## src/rtl/showcase_stream_pkg.sv

```systemverilog
// Shared definitions for the showcase_stream block.
//   op_e          : ALU operation encodings carried on in_op
//   CMP_* indices : bit positions inside the 6-bit compare flag vector
package showcase_stream_pkg;

  typedef enum logic [1:0] {
    OP_ADD = 2'd0,
    OP_SUB = 2'd1,
    OP_AND = 2'd2,
    OP_XOR = 2'd3
  } op_e;

  localparam int NUM_FLAGS = 6;
  localparam int CMP_LT    = 0;
  localparam int CMP_GT    = 1;
  localparam int CMP_LE    = 2;
  localparam int CMP_GE    = 3;
  localparam int CMP_NE    = 4;
  localparam int CMP_EQ    = 5;

endpackage

```

## src/rtl/showcase_stream_alu.sv

```systemverilog
// Combinational ALU plus compare flags for showcase_stream.
// Ports:
//   a      in   DATA_WIDTH  operand A, unsigned
//   b      in   DATA_WIDTH  operand B, signed (also the compare operand)
//   op     in   2           operation, see op_e
//   result out  DATA_WIDTH  a op b, arithmetic wraps modulo 2^DATA_WIDTH
//   flags  out  6           signed b vs CMP_CONST: [0]lt [1]gt [2]le [3]ge [4]ne [5]eq
module showcase_stream_alu
  import showcase_stream_pkg::*;
#(
  parameter int DATA_WIDTH = 32,
  parameter int CMP_CONST  = 4
) (
  input  logic [DATA_WIDTH-1:0] a,
  input  logic [DATA_WIDTH-1:0] b,
  input  logic [1:0]            op,
  output logic [DATA_WIDTH-1:0] result,
  output logic [NUM_FLAGS-1:0]  flags
);

  // CMP_CONST is a signed int, so the sized cast sign-extends it.
  localparam logic signed [DATA_WIDTH-1:0] CMP_EXT = DATA_WIDTH'(CMP_CONST);

  op_e  op_sel;
  logic lt;
  logic eq;

  assign op_sel = op_e'(op);
  assign lt     = $signed(b) < CMP_EXT;
  assign eq     = (b == CMP_EXT);

  always_comb begin
    result = '0;
    unique case (op_sel)
      OP_ADD:  result = a + b;
      OP_SUB:  result = a - b;
      OP_AND:  result = a & b;
      OP_XOR:  result = a ^ b;
      default: result = '0;
    endcase
  end

  always_comb begin
    flags         = '0;
    flags[CMP_LT] = lt;
    flags[CMP_GT] = !lt && !eq;
    flags[CMP_LE] = lt || eq;
    flags[CMP_GE] = !lt;
    flags[CMP_NE] = !eq;
    flags[CMP_EQ] = eq;
  end

endmodule

```

## src/rtl/showcase_stream.sv

```systemverilog
// Two-stage valid/ready stream: ALU + flags in S1, RAM read/update in S2.
// Ports:
//   clk, rst                 clock, synchronous active-high reset
//   in_a/in_b/in_op/in_idx   input beat payload
//   in_vld/in_rd             input handshake (in_rd combinational from out_rd)
//   out_data/out_old/out_cmp output beat: ALU result, prior RAM[idx], flags
//   out_vld/out_rd           output handshake
//   sticky_set/sticky_clr    sticky flag control (clear wins)
//   sticky                   registered sticky flag
//   beat_cnt                 saturating count of accepted input beats
module showcase_stream
  import showcase_stream_pkg::*;
#(
  parameter int DATA_WIDTH = 32,
  parameter int DEPTH      = 4,
  parameter int CMP_CONST  = 4,
  parameter int CNT_WIDTH  = 16,
  localparam int IDX_W     = $clog2(DEPTH)
) (
  input  logic                  clk,
  input  logic                  rst,
  input  logic [DATA_WIDTH-1:0] in_a,
  input  logic [DATA_WIDTH-1:0] in_b,
  input  logic [1:0]            in_op,
  input  logic [IDX_W-1:0]      in_idx,
  input  logic                  in_vld,
  output logic                  in_rd,
  output logic [DATA_WIDTH-1:0] out_data,
  output logic [DATA_WIDTH-1:0] out_old,
  output logic [NUM_FLAGS-1:0]  out_cmp,
  output logic                  out_vld,
  input  logic                  out_rd,
  input  logic                  sticky_set,
  input  logic                  sticky_clr,
  output logic                  sticky,
  output logic [CNT_WIDTH-1:0]  beat_cnt
);

  function automatic logic [DEPTH-1:0][DATA_WIDTH-1:0] ram_init();
    for (int i = 0; i < DEPTH; i++) ram_init[i] = DATA_WIDTH'(i);
  endfunction

  // Power-up image only; rst never touches the RAM.
  logic [DEPTH-1:0][DATA_WIDTH-1:0] mem = ram_init();

  logic                  s1_vld;
  logic [DATA_WIDTH-1:0] s1_res;
  logic [NUM_FLAGS-1:0]  s1_flags;
  logic [IDX_W-1:0]      s1_idx;
  logic                  s2_vld;
  logic [DATA_WIDTH-1:0] alu_res;
  logic [NUM_FLAGS-1:0]  alu_flags;
  logic                  s1_adv;
  logic                  s2_adv;
  logic                  in_xfer;
  logic                  ram_wr;

  assign s2_adv  = !s2_vld || out_rd;
  assign s1_adv  = !s1_vld || s2_adv;
  assign in_rd   = s1_adv;
  assign in_xfer = in_vld && in_rd;
  assign out_vld = s2_vld;
  assign ram_wr  = !rst && s2_adv && s1_vld;

  showcase_stream_alu #(
    .DATA_WIDTH (DATA_WIDTH),
    .CMP_CONST  (CMP_CONST)
  ) u_alu (
    .a      (in_a),
    .b      (in_b),
    .op     (in_op),
    .result (alu_res),
    .flags  (alu_flags)
  );

  always_ff @(posedge clk) begin
    if (rst) begin
      s1_vld   <= 1'b0;
      s1_res   <= '0;
      s1_flags <= '0;
      s1_idx   <= '0;
    end else if (s1_adv) begin
      s1_vld <= in_vld;
      if (in_vld) begin
        s1_res   <= alu_res;
        s1_flags <= alu_flags;
        s1_idx   <= in_idx;
      end
    end
  end

  // The write happens on the same edge the beat enters S2, so a following
  // beat to the same entry already sees the new value when it reads here.
  // That is the forwarding path: no separate bypass mux is needed.
  always_ff @(posedge clk) begin
    if (rst) begin
      s2_vld   <= 1'b0;
      out_data <= '0;
      out_old  <= '0;
      out_cmp  <= '0;
    end else if (s2_adv) begin
      s2_vld <= s1_vld;
      if (s1_vld) begin
        out_data <= s1_res;
        out_old  <= mem[s1_idx];
        out_cmp  <= s1_flags;
      end
    end
  end

  // A beat still in S1 at rst is dropped without ever writing the RAM.
  always_ff @(posedge clk) begin
    if (ram_wr) mem[s1_idx] <= s1_res;
  end

  always_ff @(posedge clk) begin
    if (rst) begin
      beat_cnt <= '0;
    end else if (in_xfer && (beat_cnt != '1)) begin
      beat_cnt <= beat_cnt + CNT_WIDTH'(1);
    end
  end

  always_ff @(posedge clk) begin
    if (rst)             sticky <= 1'b0;
    else if (sticky_clr) sticky <= 1'b0;
    else if (sticky_set) sticky <= 1'b1;
  end

endmodule

```

## config.mk

```make
export PLATFORM = asap7
export DESIGN_NAME = showcase_stream
export DESIGN_NICKNAME = d
export VERILOG_FILES = /design/src/rtl/showcase_stream_pkg.sv /design/src/rtl/showcase_stream_alu.sv /design/src/rtl/showcase_stream.sv
export SDC_FILE = /design/constraint.sdc
export NUM_CORES = 1
export LEC_CHECK = 0
export BUFFER_PORTS_ARGS = -buffer_cell BUFx3_ASAP7_75t_R
export CORE_MARGIN = 2
export CORE_UTILIZATION = 46
export CORNER = WC
export CTS_CLUSTER_DIAMETER = 20
export CTS_CLUSTER_SIZE = 12
export DETAILED_ROUTE_END_ITERATION = 8
export PLACE_DENSITY = 0.66
export SETUP_SLACK_MARGIN = 10.0
export SYNTH_ARGS = -nofsm -noshare
export SYNTH_HDL_FRONTEND = slang
export SYNTH_SLANG_ARGS = --single-unit
```

## constraint.sdc

```tcl
# times in ps, capacitances in fF
create_clock -name clk -period 990 [get_ports clk]
set_input_delay 49.5 -clock clk [delete_from_list [all_inputs] [get_ports clk]]
set_output_delay 49.5 -clock clk [all_outputs]
set_load 3 [all_outputs]
```

======== Word-level counts from Yosys, hierarchy flattened ========
Index checks and enable logic that the tools add are counted.
storage, ports and cells
  word-level logic and storage cells ...... 51
  output and inout port bits .............. 89
  bits in registers ....................... 257
  bits of input ports ..................... 74
operators by class
  eq/ne operators ......................... 5
  bitwise gates (word level) .............. 2
  add/subtract/negate cells ............... 3
  mux-type cells .......................... 6
  reduce and logical (&&, ||, !) cells .... 18
  order comparisons ....................... 3
operators by type and width
  kind                     number
  $bwmux W128              1
  $pmux W32 S4             1
  $bmux W32 S2             1
  $demux W32 S2            1
  $mux W32                 2
  $add A32 B32 Y32         1
  $and A32 B32 Y32         1
  $eq A32 B3 Y1 const B    1
  $lt A32 B4 Y1 const B    1
  $sub A32 B32 Y32         1
  $xor A32 B32 Y32         1
  $add A16 B1 Y16 const B  1
  $ne A16 B16 Y1 const B   1
  $logic_and A1 B1 Y1      6
  $logic_not A1 Y1         5
  $eq A2 B2 Y1 const B     2
  $reduce_and A2 Y1        2
  $logic_or A1 B1 Y1       3
  $lt A2 B3 Y1 const B     1
  $eq A2 B1 Y1 const B     1
  $ge A2 B1 Y1 const B     1
  $logic_not A2 Y1         1
  $reduce_or A2 Y1         1

======== Longest topological paths before layout ========
  depth in word-level cells ............... 5
  depth in mapped cells ................... 18
  mapped depth without buffers ............ 13

======== Modules after synthesis ========
From an unflattened synthesis, not the netlist that was laid out.
second synthesis, totals
  cells, all modules ...................... 2051
  area, all modules ....................... 252.015 um^2
by module, submodules not included
  module               sequential area each (um^2)  area each (um^2)  times used  cells each
  showcase_stream      74.941                       170.265           1           1301
  showcase_stream_alu  0.000                        81.750            1           750

======== Worst setup path after synthesis ========
OpenSTA, ideal clock, no wires.
  path kind ............................... in2reg
  start ................................... input in_op[1]
  end ..................................... register s1_res[20]
  data arrival time ....................... 778.3 ps
  data required time ...................... 962.4 ps
  stages .................................. 18
  library setup time ...................... 27.6 ps
  path buffers ............................ 5
  path slack .............................. 184.1 ps
  cells stage by stage .................... INVx1 -> BUFx4f -> BUFx4f -> BUFx2 -> BUFx2 -> AO21x1 -> XNOR2x2 -> FAx1 -> INVx1 -> OA22x2 -> AOI211x1 -> OA31x2 -> OR2x2 -> OA21x2 -> OA21x2 -> XNOR2x1 -> AO32x1 -> BUFx2
between the ends
  cells in the longest elaborated chain, start to end .. 2
  elaborated cells between the ends (all ways) .. 5
  those cells by class .................... 3 x eq/ne; 1 x mux; 1 x reduce/logical
ends and longest elaborated chain
  item                                  RTL line                   text
  start, declared                       showcase_stream.sv:24      input logic [1:0] in_op,
  $eq A2 B2 Y1 (tied with other cells)  showcase_stream_alu.sv:34  unique case (op_sel)
  $pmux W32 S4 *                        showcase_stream_alu.sv:34
  end signal, assigned                  showcase_stream.sv:85      s1_res <= alu_res;
  end, declared                         showcase_stream.sv:47      logic [DATA_WIDTH-1:0] s1_res;
Every way passes the cells marked *; elsewhere a longest branch is shown, timed or not.
A chain may end at the register's enable or synchronous reset.

======== Final worst setup path ========
  start ................................... register s1_idx[0]
  end ..................................... register mem[76] (netlist bit)
between the ends
  cells in the longest elaborated chain, start to end .. 5
  elaborated cells between the ends (all ways) .. 6
  those cells by class .................... 2 x order compare; 3 x mux; 1 x reduce/logical
ends and longest elaborated chain
  item                                                                RTL line                text
  start, declared                                                     showcase_stream.sv:49   logic [IDX_W-1:0] s1_idx;
  start signal, assigned                                              showcase_stream.sv:87   s1_idx <= in_idx;
  $lt A2 B3 Y1 (not written as such) or $ge A2 B1 Y1 (tied branches)  showcase_stream.sv:113  if (ram_wr) mem[s1_idx] <= s1_res;
  $logic_and A1 B1 Y1 (not written as such)                           showcase_stream.sv:113
  $mux W32 (not written as such)                                      showcase_stream.sv:113
  $demux W32 S2 *                                                     showcase_stream.sv:113
  $bwmux W128 *                                                       showcase_stream.sv:113
  end signal, assigned by index                                       showcase_stream.sv:113
  end, declared                                                       showcase_stream.sv:44   logic [DEPTH-1:0][DATA_WIDTH-1:0] mem = ram_init();
Marked as above.

==> flow_summary.json <==
{
  "cts_buffers": 25,
  "fp.dieH_um": 26.9,
  "die_area_um2": 722,
  "worstPathMaxFanout": 41,
  "holdCritPathClass": "input port to flop",
  "p_sw_mw": 0.219,
  "post_cts_repair_timing_setup_buffer_count": 0,
  "first_pass_grt_wire_length_um": 8120,
  "status": "finished, final reports clean",
  "yosys_register_bits": 257,
  "power.share.sequential_pct": 44.3,
  "worst_path_top_cell_family_by_delay": "buffers and inverters",
  "synth-main-ff-cell": "DFFHQNx1",
  "grt_util_all_layers_pct": 8.46,
  "cts.sink_count": 257,
  "fin_setup_tns_ps": 0,
  "cts_max_path_buffers": 3,
  "max-slew-margin-rel_pct": 18.5,
  "route.antenna.remaining_nets": 0,
  "preCtsSetupSlack_ps": 187,
  "number_of_buffers_added_on_ports": 162,
  "place_hpwl_um": 3870,
  "powerDensity_nw_per_um2": 3130,
  "synthCells": 1939,
  "power_report.internal_total_mw": 0.571,
  "hold_ws_ps": 8.20,
  "report.final.slew_viol_count": 0,
  "cts.root.buffer_cell": "BUFx8",
  "die_width_um": 26.9,
  "layout_worst_path_cycle_share_pct": 69.1,
  "critical_path.n_buffers_inverters": 3,
  "clk_transition_reported_paths_ps": 17,
  "first_global_vias": 14883,
  "drv_cap": 0,
  "min_from": "out_rd",
  "synthesis.yosys.warnings": 1,
  "cts_tree": "done",
  "drt-vias-per-instance": 7.94,
  "element_type_at_the_critical_path_end": "flop",
  "synth_area_leader_cell": "DFFHQNx1",
  "rsz_0062_raised_after_global_routing": "no",
  "async_flop_share_pct": 0,
  "dr.pass1.iters": 4,
  "synth.yosys.seq_area_share_pct": 31.2,
  "setup.worst_path.start": "s1_idx[0]",
  "peakVddDrop_mv": 1.32,
  "drc": 0,
  "clock_latency_ps": 131,
  "post_cts_resize_count": 0,
  "grt_start_max_net_pins": 65,
  "fmax_mhz": 1460,
  "detail_route.wirelength_um": 5270,
  "cp_slowest_cell": "DFFHQNx2",
  "io_pins": 163,
  "worst_ep_arrival_ps": 785,
  "setup_slack_ps": 306,
  "worst_setup_path_start_kind": "flop",
  "nets": 2010,
  "launching_point_of_the_worst_reg2reg_path": "s1_idx[0]",
  "synthTopCellsByArea": "DFFHQNx1 (31%), OA211x2 (8.3%), BUFx2 (6.4%)",
  "synthesis.area_um2": 240,
  "floorplan.core_area_um2": 517,
  "syn-mean-instance-area_um2": 0.124,
  "clock_power_share_pct": 28.4,
  "layout_min_cycle_time_ps": 684,
  "drt-initial-drc-count": 385,
  "worstPathRequired_ps": 1091,
  "synthesized_net_count": 2014,
  "holdBufCountCts": 14,
  "drive_above_1_share_pct": 44.3,
  "number_of_antenna_cells_inserted": 0,
  "slew_worst_pin_ps": 261,
  "netlist.area_leader.share_pct": 31.2,
  "placementRows": 84,
  "htreeDepth": 1,
  "layout-area-overhead-vs-synth_pct": 5.46,
  "timing_hold_violations_final": 0,
  "criticalPathCategory": "flop to flop",
  "crit_chain": "INVx2 -> BUFx2 -> OR4x1 -> BUFx2 -> OA21x2",
  "finalWeightedCongestion": 0.574,
  "synth_cell_types": 48,
  "critPathMaxStageDelay_ps": 156,
  "pwr-share-comb_pct": 27.3,
  "cpMostUsedCell": "BUFx2",
  "switching_share_pct": 27.6,
  "setup_viol_count_final": 0,
  "leakage_nw": 3040,
  "wl_per_cell_um": 2.50,
  "clock_skew_ps": 12.1,
  "globalRoute.totalOverflow": 0,
  "vias": 16767,
  "initial_core_util_pct": 46.5
}
registers in the layout, indices dropped and copies added (netlist names):
signal and count:
s1_res 32, out_vld 1, out_data 32, s1_idx 2, s1_vld 1, mem 128, s1_flags 6, out_old 32
sticky 1, beat_cnt 16, out_cmp 6
per-layer routing:
metal  up-vias  track usage [%]  wire length [um]
M1        6540                -                 -
M2        9228             21.0              2220
M3         863             16.2              2420
M4         136             2.12               484
M5           0             1.76               147
M6           0                0                 0
M7           -                0                 0
power by group through the flow:
stage / registers [mW] / logic (mW) / clock network, mW
floorplan: 0.351 / 0.194 / 0
global placement: 0.357 / 0.214 / 0
detailed placement: 0.357 / 0.216 / 0
CTS: 0.351 / 0.217 / 0.227
global route: 0.354 / 0.228 / 0.236
finish: 0.351 / 0.216 / 0.225
layout make-up:
type	count	area (um^2)
Multi-Input combinational cell	1279	141
Tap cell	168	4.90
Inverter	171	7.55
Sequential cell	257	75.0
Timing Repair Buffer	201	17.2
Clock buffer	35	8.31
Fill cell	2591	263
Clock inverter	1	0.117
path summary, 6_finish.rpt:
path / endpoint / slack, ps / depth (start not counted)
hold reg to reg: mem[49] / 76 / 1
setup reg to reg: mem[76] / 306 / 5
hold / removal: out_vld / 8 / 4
setup / recovery: mem[76] / 306 / 5
through the flow:
step | utilization [%] | power [mW] | cell area (um^2) | instances
5_1_grt | 49.1 | 0.817 | 254 | 2112
6_report | 49.1 | 0.793 | 254 | 2112
4_1_cts | 49.1 | 0.796 | 254 | 2112
3_3_place_gp | 47.2 | 0.571 | 244 | 2062
3_5_place_dp | 47.2 | 0.573 | 244 | 2062
2_1_floorplan | - | 0.545 | 240 | 1939
worst register-to-register path: stages (launching register included):
cell	delay, ps
DFFHQNx2	156
INVx2	92
BUFx2	135
OR4x1	72
BUFx2	120
OA21x2	80
Yosys cell counts (2+ instances only):
master,count
INVx1,171
BUFx3,13
NOR2x2,2
OA22x2,2
AOI221x1,5
XOR2x2,37
AND2x2,130
AND5x1,5
AO31x2,5
XNOR2x2,68
OR2x2,73
AO221x1,17
AND4x1,14
AO21x1,88
AO211x2,4
BUFx6f,4
OA221x2,3
OR5x1,6
BUFx4f,4
NAND3x1,6
AO32x1,4
OA31x2,9
AO22x1,6
DFFHQNx1,257
MAJx2,18
OR4x1,33
NOR3x1,6
AOI211x1,19
OR3x1,55
OAI21x1,35
OR4x2,5
OAI22x1,3
XNOR2x1,4
OA21x2,84
BUFx2,211
NOR2x1,38
AOI21x1,106
AND3x1,58
NAND2x1,151
OA211x2,172
logic make-up after synthesis:
group	share of synthesized area, %
fa+ha+maj	1.07
simple gates	22.2
flops	31.2
compound gates	27.8
buf+inv	10.4
xor+xnor	7.29
layout by cell type (no fill, tap or decap), drive strengths merged, types with 74 or more instances in the layout:
cell type,count
OA21,84
AOI21,106
BUF,236
OA211,172
NAND2,151
DFFHQN,257
OR2,74
AO21,88
INV,172
AND2,131
Note: power is estimated with default switching activity, not from simulation.
